==> src/rtl/cp0_pkg.sv <==
// cp0_pkg: CP0 register numbers, exception codes, field positions and EPC helper
package cp0_pkg;
  localparam logic [4:0] CP0_SR = 5'd12, CP0_CAUSE = 5'd13, CP0_EPC = 5'd14, CP0_PRID = 5'd15;
  localparam logic [4:0] EXC_INT = 5'd0, EXC_ADEL = 5'd4, EXC_ADES = 5'd5, EXC_RI = 5'd10, EXC_OV = 5'd12;
  localparam int IM_LO = 10, EXL_BIT = 1, IE_BIT = 0, BD_BIT = 31, IP_LO = 10, EXC_LO = 2;
  localparam logic [31:0] HANDLER_PC = 32'h0000_4180;
  // Word address of the restart PC: a delay-slot instruction restarts at its branch
  function automatic logic [29:0] epc_of(input logic [31:0] pc, input logic bd);
    return 30'((bd ? pc - 32'd4 : pc) >> 2);
  endfunction
endpackage

==> src/rtl/cp0_int_arb.sv <==
// cp0_int_arb: interrupt/exception request and ExcCode priority selection
module cp0_int_arb
  import cp0_pkg::*;
(
  input  logic       ie,
  input  logic       exl,
  input  logic [5:0] im,
  input  logic [5:0] hw_int,
  input  logic [4:0] m_exc_code,
  output logic       req,
  output logic [4:0] exc_code
);
  logic int_req, exc_req;
  assign int_req  = ie & ~exl & |(hw_int & im);
  assign exc_req  = ~exl & (m_exc_code != 5'd0);
  assign req      = int_req | exc_req;
  assign exc_code = int_req ? EXC_INT : m_exc_code;
endmodule

==> src/rtl/cp0_unit.sv <==
// cp0_unit: MIPS coprocessor-0 holding SR/Cause/EPC/PRId, raising the M-stage exception request
module cp0_unit
  import cp0_pkg::*;
#(
  parameter logic [31:0] PRID     = 32'h2021_0007,
  parameter logic [5:0]  IM_RESET = 6'b000000
) (
  input  logic        clk,
  input  logic        reset,
  input  logic        en,
  input  logic [4:0]  cp0_addr,
  input  logic [31:0] cp0_din,
  input  logic [31:0] m_pc,
  input  logic [4:0]  m_exc_code,
  input  logic        m_bd,
  input  logic [5:0]  hw_int,
  input  logic        exl_clr,
  output logic [31:0] cp0_dout,
  output logic [31:0] epc_out,
  output logic        req
);
  logic [5:0] im, ip;
  logic exl, ie, bd;
  logic [4:0] exc, sel_code;
  logic [29:0] epc;
  logic [31:0] sr_w, cause_w;
  cp0_int_arb u_arb (
    .ie(ie), .exl(exl), .im(im), .hw_int(hw_int), .m_exc_code(m_exc_code),
    .req(req), .exc_code(sel_code)
  );
  always_ff @(posedge clk) begin
    if (reset) begin
      im  <= IM_RESET;
      exl <= 1'b0;
      ie  <= 1'b0;
      bd  <= 1'b0;
      ip  <= '0;
      exc <= '0;
      epc <= '0;
    end else begin
      ip <= hw_int;
      if (req) begin
        exl <= 1'b1;
        bd  <= m_bd;
        exc <= sel_code;
        epc <= epc_of(m_pc, m_bd);
      end else begin
        if (en && cp0_addr == CP0_SR) begin
          im  <= cp0_din[IM_LO+:6];
          ie  <= cp0_din[IE_BIT];
          exl <= exl_clr ? 1'b0 : cp0_din[EXL_BIT];
        end else if (exl_clr) exl <= 1'b0;
        if (en && cp0_addr == CP0_EPC) epc <= cp0_din[31:2];
      end
    end
  end
  always_comb begin
    sr_w = '0;
    sr_w[IM_LO+:6] = im;
    sr_w[EXL_BIT] = exl;
    sr_w[IE_BIT] = ie;
    cause_w = '0;
    cause_w[BD_BIT] = bd;
    cause_w[IP_LO+:6] = ip;
    cause_w[EXC_LO+:5] = exc;
  end
  assign epc_out  = {epc, 2'b00};
  assign cp0_dout = cp0_addr == CP0_SR    ? sr_w    :
                    cp0_addr == CP0_CAUSE ? cause_w :
                    cp0_addr == CP0_EPC   ? epc_out :
                    cp0_addr == CP0_PRID  ? PRID    : 32'd0;
endmodule

==> config.mk <==
export PLATFORM = asap7
export DESIGN_NAME = cp0_unit
export DESIGN_NICKNAME = d
export VERILOG_FILES = /design/src/rtl/cp0_pkg.sv /design/src/rtl/cp0_int_arb.sv /design/src/rtl/cp0_unit.sv
export SDC_FILE = /design/constraint.sdc
export NUM_CORES = 1
export LEC_CHECK = 0
export BUFFER_PORTS_ARGS = -buffer_cell BUFx2_ASAP7_75t_R
export CORE_ASPECT_RATIO = 0.9
export CORE_MARGIN = 1.5
export CORE_UTILIZATION = 48
export CORNER = WC
export CTS_CLUSTER_DIAMETER = 8
export DETAILED_ROUTE_END_ITERATION = 12
export PLACE_DENSITY_LB_ADDON = 0.15
export SYNTH_ARGS = -nofsm -noshare
export SYNTH_HDL_FRONTEND = slang
export SYNTH_SLANG_ARGS = --single-unit
==> constraint.sdc <==
# times in ps, capacitances in fF
create_clock -name clk -period 550 [get_ports clk]
set_clock_uncertainty 15 [all_clocks]
set_input_delay 55 -clock clk [delete_from_list [all_inputs] [get_ports clk]]
set_output_delay 55 -clock clk [all_outputs]
set_load 2 [all_outputs]
==> reports/metrics.yaml, run 1 <==
path_cells: "INVx1 -> AO22x1 -> OA31x2 -> NOR2x1 -> INVx2 -> BUFx2"
postSynthAreaPerCell_um2: 0.124
remaining_drc_errors: 0
reg2reg_slack_ps: 71
wl_m2_um: 519
die-area_um2: 176
criticalPathCategory: "register to output port"
synthSimpleGateAreaFrac: 0.235
yosysWarnings: 1
first_global_vias: 3989
layout.nets: 628
synth_compound_area_frac: 0.271
slowest_stage: "DFFHQNx1"
whs_path_depth: 3
pwr-share-seq: 0.478
drv_slew: 0
avgRoutedWirePerCell_um: 2.06
r2r-end: "epc[22]"
cts_htree_levels: 2
arrival_ps: 427
crit_required_ps: 480
drive_gt1_frac: 0.524
final_hold_viol_count: 0
gr-total-overflow: 0
p_sw_uw: 61.9
track_usage: 0.0842
portBuffers: 145
synthesis.area_um2: 50.4
ys_ff_latch: 50
ir_worst_vdd_uv: 1380
ctsResizeCount: 0
die_h_um: 12.7
wirelength_um: 1270
clock-sinks: 50
hold_path_end: "epc[29]"
ys_types: 30
synth-xor-area-share: 0.0893
final_antenna_net_count: 0
insertion_delay_ps: 86
crit_fanout: 14
rows: 35
grt_pass1_wl_um: 1960
drt-initial-drc-count: 99
area_delta_synth_final_pct: 24.5
antenna_cells: 0
wl_m4_um: 122
r2r-start: "im[5]"
start_kind: "register"
swShare: 0.303
setup_viol: 0
io_pins: 150
gp_congestion: 0.551
intPower_uw: 142
p_leak_nw: 730
fin_crit_sh: 0.904
r2r_cells: 7
cts_buffer_depth: 2
synth_top_area_share: 0.289
netlist_instances: 406
synthAdderAreaFrac: 0
die_x_um: 13.8
cts-root-buf: "BUFx4"
synth_top_area_cell: "DFFHQNx1"
wl_m3_um: 527
grt_max_degree: 35
vias: 4190
timing.setup.tns_ps: 0
start_util: 0.497
synth_area_leaders: "DFFHQNx1 (29%), OA211x2 (11%), AOI211x1 (9.7%), NAND2x1 (7.5%), XOR2x2 (7.0%)"
hold_class: "input port to register"
min_from: "m_pc[31]"
fp.coreArea_um2: 102
cts_inserted_buffers: 5
clkPwrFrac: 0.246
synth_comb_area_leader: "compound AO/OA/AOI/OAI gates"
place_hpwl_um: 993
rsz0062_at_grt: "false"
maxCapViolations: 0
slowest_delay_ps: 99
drt-vias-per-instance: 6.82
clk_pin_slew_ps: 46
fin_hold_ws_ps: 0.859
relSlewSlack: 0.431
tightest_slew_ps: 182
cts_tree: "built"
endpoint_kind: "output port"
drtPass1Iterations: 4
layout_min_cycle_time_ps: 497
p_per_area_nw_per_um2: 3250
p_comb_frac: 0.276
max_freq_mhz: 2010
ys_seq_area_frac: 0.289
status: "complete, no violations"
synth_stat cells:
master,count
INVx1,55
DFFHQNx1,50
OA211x2,46
NAND2x1,43
BUFx2,42
AOI211x1,28
NOR2x1,23
OR3x1,22
XOR2x2,22
AND2x2,10
OR4x1,10
OR5x1,8
OR2x2,7
OA222x2,6
OAI22x1,5
XNOR2x2,5
AO21x1,3
AO22x1,3
OA21x2,3
AND3x1,2
AOI21x1,2
BUFx6f,2
OAI21x1,2
NOR2x2,1
NOR3x1,1
OA31x2,1
OR4x2,1
OR5x2,1
TIELOx1,1
XNOR2x1,1
power by group through the flow:
| stage | Sequential [mW] | Combinational, mW | Clock (mW) |
|---|---|---|---|
| 3_5_place_dp | 0.101 | 0.0550 | 0 |
| 3_3_place_gp | 0.101 | 0.0546 | 0 |
| 5_1_grt | 0.0982 | 0.0598 | 0.0534 |
| 4_1_cts | 0.0977 | 0.0562 | 0.0507 |
| 6_report | 0.0977 | 0.0565 | 0.0502 |
| 2_1_floorplan | 0.100 | 0.0366 | 0 |
through the flow:
step	std cells	power, mW	worst slack [ps]	utilization	cell area [µm²]
after global placement	588	0.156	33.1	0.596	60.6
after CTS	606	0.205	50.6	0.612	62.2
after detailed placement	588	0.156	28.6	0.596	60.6
after floorplan	407	0.137	64.9	-	50.5
final	614	0.204	52.5	0.618	62.8
after global routing	614	0.211	33.2	0.618	62.8
worst max-delay path by stage:
stage	slack, ps	end	startpoint	depth (start not counted)
after floorplan	65	im[1]	m_exc_code[4]	8
after global placement	33	epc[28]	m_pc[3]	7
after detailed placement	29	epc[28]	m_pc[3]	7
after CTS	51	req	im[5]	6
after global routing	33	req	im[5]	6
final	53	req	im[5]	6
cells by family (layout without fill, tap and decap cells):
group,after synthesis,in the layout
xor gates and xnor gates,28,28
DFF,50,50
other,1,2
and+or+nand+nor,129,129
buffers and inverters,99,236
AOI/OAI and AO/OA,99,99
flip-flops by register name, indices dropped and copies added, names as in the netlist:
signal  cells
ie          1
bd          1
im          6
epc        30
ip          6
exc         5
exl         1
metal layers:
metal / GRT usage / share of wire / vias to the layer above
M1: - / - / 1661
M2: 0.193 / 0.41 / 2184
M3: 0.144 / 0.42 / 256
M4: 0.0355 / 0.096 / 89
M5: 0.0427 / 0.077 / 0
M6: 0 / 0 / 0
M7: 0 / 0 / -
what timing repair did:
| action | CTS | global route |
|---|---|---|
| setup buffers | 0 | 0 |
| hold endpoints to repair | 10 | 8 |
| hold buffers | 10 | 8 |
layout make-up:
class | instances | area [µm²]
fill | 556 | 38.8
inverter | 55 | 2.42
sequential | 50 | 14.6
multi-input combinational | 256 | 30.1
tie | 2 | 0.0875
clock inverter | 2 | 0.190
tap | 70 | 2.04
clock buffer | 6 | 0.714
timing repair buffer | 173 | 12.7
critical path, delay by kind of cell, from the launching register on:
kind / cells / cell delay (ps)
flops: 1 / 99
compound gates: 2 / 95
buf+inv: 3 / 123
simple gates: 1 / 24
placed cells by master (no fill, tap or decap):
cell type,count
AO21x1,3
OA21x2,3
XOR2x2,22
BUFx4,5
OR4x2,1
XNOR2x2,5
NOR3x1,1
INVx1,54
AND3x1,2
BUFx5,1
OA222x2,6
INVx2,1
NOR2x2,1
AO22x1,3
OA211x2,46
OA31x2,1
AOI211x1,28
BUFx10,1
OR5x1,8
NAND2x1,43
DFFHQNx1,50
XNOR2x1,1
INVx6,1
OR4x1,10
BUFx2,170
INVx3,1
NOR2x1,23
OAI21x1,2
BUFx3,2
OAI22x1,5
AOI21x1,2
OR3x1,22
OR2x2,7
AND2x2,10
TIELOx1,2
OR5x2,1
No activity file was read; power rests on OpenSTA's default activity.
==> inputs of run 2 (changes only) <==
--- a/config.mk
+++ b/config.mk
@@ -8,7 +8,7 @@
 export BUFFER_PORTS_ARGS = -buffer_cell BUFx2_ASAP7_75t_R
 export CORE_ASPECT_RATIO = 0.9
 export CORE_MARGIN = 1.5
-export CORE_UTILIZATION = 48
+export CORE_UTILIZATION = 50
 export CORNER = WC
 export CTS_CLUSTER_DIAMETER = 8
 export DETAILED_ROUTE_END_ITERATION = 12
==> run 2 against run 1 <==
Net effect: power fell by 3.9%; clock power is 22% lower; cell count grew 3.9%; largest power group unchanged; largest cell class unchanged; global-route usage up 0.64 points; fmax fell by 1.4%; first-iteration DRC count grew 15%; final area grew 2.5%.
==> reports/metrics.yaml, run 2 (same netlist as run 1, synthesis figures left out) <==
first_global_vias: 4149
track_usage: 0.0905
min_from: "cp0_din[19]"
p_per_area_nw_per_um2: 3050
insertion_delay_ps: 89
start_kind: "register"
r2r-start: "im[3]"
gr-total-overflow: 0
fp.coreArea_um2: 96.7
largest_reg_flops: 30
drive_gt1_frac: 0.546
grt_pass1_wl_um: 1990
place_hpwl_um: 986
portBuffers: 145
max_freq_mhz: 1980
maxCapViolations: 0
fin_crit_sh: 0.917
final_common_cell: "BUFx2"
die_x_um: 13.6
drt-vias-per-instance: 6.87
criticalPathCategory: "register to output port"
wl_m3_um: 576
top_regs: "epc x30, im x6, ip x6"
setup_viol: 0
final_core_util: 0.666
layout_min_cycle_time_ps: 505
drv_slew: 0
status: "complete, no violations"
die_h_um: 12.5
whs_path_depth: 4
io_pins: 150
clock-sinks: 50
crit_required_ps: 480
endpoint_kind: "output port"
p_leak_nw: 746
wl_m4_um: 123
rows: 34
arrival_ps: 435
ir_worst_vdd_uv: 1780
wirelength_um: 1310
highest-signal-layer: "M5"
drtPass1Iterations: 4
cts-root-buf: "BUFx2"
power_uw: 196
antenna_cells: 0
die-area_um2: 170
hold_path_end: "epc[17]"
rsz0062_at_grt: "false"
cts_htree_levels: 2
reg2reg_slack_ps: 58
relSlewSlack: 0.278
wl_m2_um: 507
r2r-end: "epc[23]"
crit_fanout: 12
hold_class: "input port to register"
remaining_drc_errors: 0
layout.nets: 654
timing.setup.tns_ps: 0
grt_max_degree: 61
drt-initial-drc-count: 114
tightest_slew_ps: 231
ctsResizeCount: 0
final_hold_viol_count: 0
avgRoutedWirePerCell_um: 2.05
cts_buffer_depth: 2
vias: 4385
final_antenna_net_count: 0
top_register: "epc"
final_cell_mix: "BUFx2 (202), INVx1 (54), DFFHQNx1 (50), OA211x2 (46), NAND2x1 (43)"
cts_tree: "built"
area_delta_synth_final_pct: 27.5
start_util: 0.522
cts_inserted_buffers: 5
r2r_cells: 7
clk_pin_slew_ps: 78
gp_congestion: 0.541
run 2: cell types whose count changed in the layout (fill, tap and decap cells not counted), sizes merged:
cell,previous run,this run
BUF,179,204
INV,57,58
run 2: cell type report:
class                      instances  area, µm²
fill                             545       32.3
multi-input combinational        256       30.1
timing repair buffer             199       14.6
sequential                        50       14.6
inverter                          55       2.42
tap                               68       1.98
clock buffer                       5      0.365
clock inverter                     3      0.248
tie                                2     0.0875
run 2: repair_timing:
item                                   CTS  global route
setup buffers                            0             0
endpoints found under the hold margin   38             2
hold buffers                            43             2
run 2: how the worst max path moves through the flow:
stage	from	end	depth (start not counted)
final	im[3]	req	6
after global placement	m_pc[3]	epc[28]	7
after detailed placement	m_pc[3]	epc[28]	7
after global routing	im[3]	req	6
after floorplan	m_exc_code[4]	im[1]	8
after CTS	im[4]	req	6
run 2: power by group:
group	switching [mW]	leakage, nW	internal (mW)
logic	0.0277	596	0.0310
registers	0.00567	141	0.0923
clock network	0.0291	8.60	0.00988
run 2: per-layer routing:
layer / global-route usage / up-vias
M7: 0 / -
M6: 0 / 0
M5: 0.0425 / 0
M4: 0.0266 / 96
M3: 0.171 / 306
M2: 0.203 / 2269
M1: - / 1714
run 2: metrics by stage:
stage                     instances  hold slack (ps)  instance area [µm²]  worst slack [ps]
after CTS                       636            0.523                 64.2              45.7
after global routing            638            0.181                 64.3              31.6
after detailed placement        585             77.8                 60.4              27.5
final                           638             1.95                 64.3              45.4
after global placement          585             76.9                 60.4              30.7
after floorplan                 407             49.6                 50.5              64.9
run 2: worst max-delay path, stage by stage, from the launching register on:
cell and delay [ps]:
DFFHQNx1 107, INVx1 19, AO22x1 41, OA31x2 55, NOR2x1 26, INVx2 46
BUFx2 49
==> inputs of run 3 (changes only) <==
--- a/config.mk
+++ b/config.mk
@@ -8,7 +8,7 @@
 export BUFFER_PORTS_ARGS = -buffer_cell BUFx2_ASAP7_75t_R
 export CORE_ASPECT_RATIO = 0.9
 export CORE_MARGIN = 1.5
-export CORE_UTILIZATION = 50
+export CORE_UTILIZATION = 29
 export CORNER = WC
 export CTS_CLUSTER_DIAMETER = 8
 export DETAILED_ROUTE_END_ITERATION = 12
==> run 3 against run 2 <==
Net effect: first-iteration DRC count is 46% lower; critical path depth did not move; fmax grew 1.1%; final area rose by 0.25%; count of clock-buffer cells in the layout is 2 higher; setup slack improved by 5.7 ps; combinational power decreased by 2%; power rose by 12%; largest cell class unchanged; sequential share of layout area decreased by 0.056 points; flip-flop and latch count unchanged; global-route usage shrank 2.4 points.
==> reports/metrics.yaml, run 3 (same netlist as run 1, synthesis figures left out) <==
top_register: "epc"
track_usage: 0.0664
fin_crit_sh: 0.907
first_global_vias: 4209
clk_pin_slew_ps: 46
drv_slew: 0
final_hold_viol_count: 0
maxCapViolations: 0
drt-vias-per-instance: 6.53
hold_path_end: "epc[2]"
layout.cells.non_filler: 644
grt_max_degree: 61
p_per_area_nw_per_um2: 3410
largest_reg_flops: 30
arrival_ps: 429
antenna_cells: 0
fp.coreArea_um2: 169
reg2reg_slack_ps: 66
die_h_um: 15.5
worst-path-buf-inv: 3
wirelength_um: 1440
cts_buffer_depth: 2
die-area_um2: 262
drtPass1Iterations: 4
setup_viol: 0
layout.nets: 638
clock-sinks: 50
hold_class: "input port to register"
final_antenna_net_count: 0
drive_gt1_frac: 0.532
start_util: 0.299
io_pins: 150
timing.setup.tns_ps: 0
avgRoutedWirePerCell_um: 2.24
max_freq_mhz: 2000
gp_congestion: 0.547
die_x_um: 16.9
final_common_cell: "BUFx2"
cts-hold-fix-buffers: 25
path_cells: "INVx1 -> AO22x1 -> OA31x2 -> NOR2x1 -> INVx2 -> BUFx2"
crit_family: "buffers and inverters"
endpoint_kind: "output port"
layout_min_cycle_time_ps: 499
r2r_cells: 7
critPathLaunch: "im[3]"
rsz0062_at_grt: "false"
ctsResizeCount: 0
area_delta_synth_final_pct: 27.9
relSlewSlack: 0.244
dp_cells: 607
rows: 45
grt_pass1_wl_um: 2200
tightest_slew_ps: 242
crit_required_ps: 480
start_kind: "register"
cts_setup_buffers: 0
slowest_stage: "DFFHQNx1"
cts_inserted_buffers: 5
r2r-start: "im[3]"
final_cell_mix: "BUFx2 (180), INVx1 (54), DFFHQNx1 (50), OA211x2 (46), NAND2x1 (43)"
cts-root-buf: "BUFx4"
r2r-end: "epc[28]"
crit_fanout: 13
remaining_drc_errors: 0
vias: 4207
portBuffers: 145
slowest_delay_ps: 99
place_hpwl_um: 1120
ir_worst_vdd_uv: 1200
criticalPathCategory: "register to output port"
whs_path_depth: 3
p_leak_nw: 748
status: "complete, no violations"
cts_tree: "built"
drt-initial-drc-count: 61
gr-total-overflow: 0
top_regs: "epc x30, im x6, ip x6"
min_from: "m_pc[4]"
insertion_delay_ps: 88
cts_htree_levels: 2
==> run 3: cell types whose count changed in the layout (fill, tap and decap cells not counted), sizes merged <==
cell,previous run,this run
BUF,204,190
INV,58,56
==> run 3: where the power goes <==
part           switching (mW)  internal (mW)  total, mW
clock network          0.0296         0.0341     0.0638
logic                  0.0277         0.0299     0.0582
registers             0.00558         0.0921     0.0978
total                  0.0629          0.156      0.220
==> run 3: metal layers <==
| metal | up-vias | part of all wire | wire [µm] | GRT usage |
|---|---|---|---|---|
| M6 | 0 | 0 | 0 | 0 |
| M5 | 0 | 0.073 | 105 | 0.0333 |
| M3 | 225 | 0.41 | 591 | 0.114 |
| M7 | - | 0 | 0 | 0 |
| M1 | 1682 | - | - | - |
| M2 | 2213 | 0.43 | 613 | 0.151 |
| M4 | 87 | 0.092 | 132 | 0.0294 |
==> run 3: final cells by class <==
type | instances | area (µm²)
flip-flops and latches | 50 | 14.6
fillers | 887 | 104
well taps | 90 | 2.62
clock buffers | 7 | 1.15
inverters | 55 | 2.42
multi-input cells | 256 | 30.1
tie cells | 2 | 0.0875
clock inverters | 1 | 0.102
repair buffers | 183 | 13.5
==> run 3: worst max path at each step <==
stage               cells past startpoint      end
detailed placement                      7  epc[28]
finish                                  6      req
CTS                                     6      req
global route                            6      req
global placement                        7  epc[28]
floorplan                               8    im[1]
==> run 3: worst reg2reg max path, stage delays in order, from the launching register on <==
cell	delay, ps
DFFHQNx1	99
INVx1	20
AO22x1	42
OA31x2	54
NOR2x1	24
BUFx2	81
OA211x2	97
AOI211x1	23
==> run 3: stage by stage <==
stage	util	area, µm²	power (mW)	hold slack, ps	setup slack [ps]
floorplan	-	50.5	0.137	49.6	64.9
global placement	0.363	61.1	0.157	77.5	25.0
detailed placement	0.363	61.1	0.157	78.3	17.9
CTS	0.381	64.2	0.222	0.0616	43.1
global route	0.383	64.5	0.227	0.157	27.2
finish	0.383	64.5	0.220	3.82	51.1
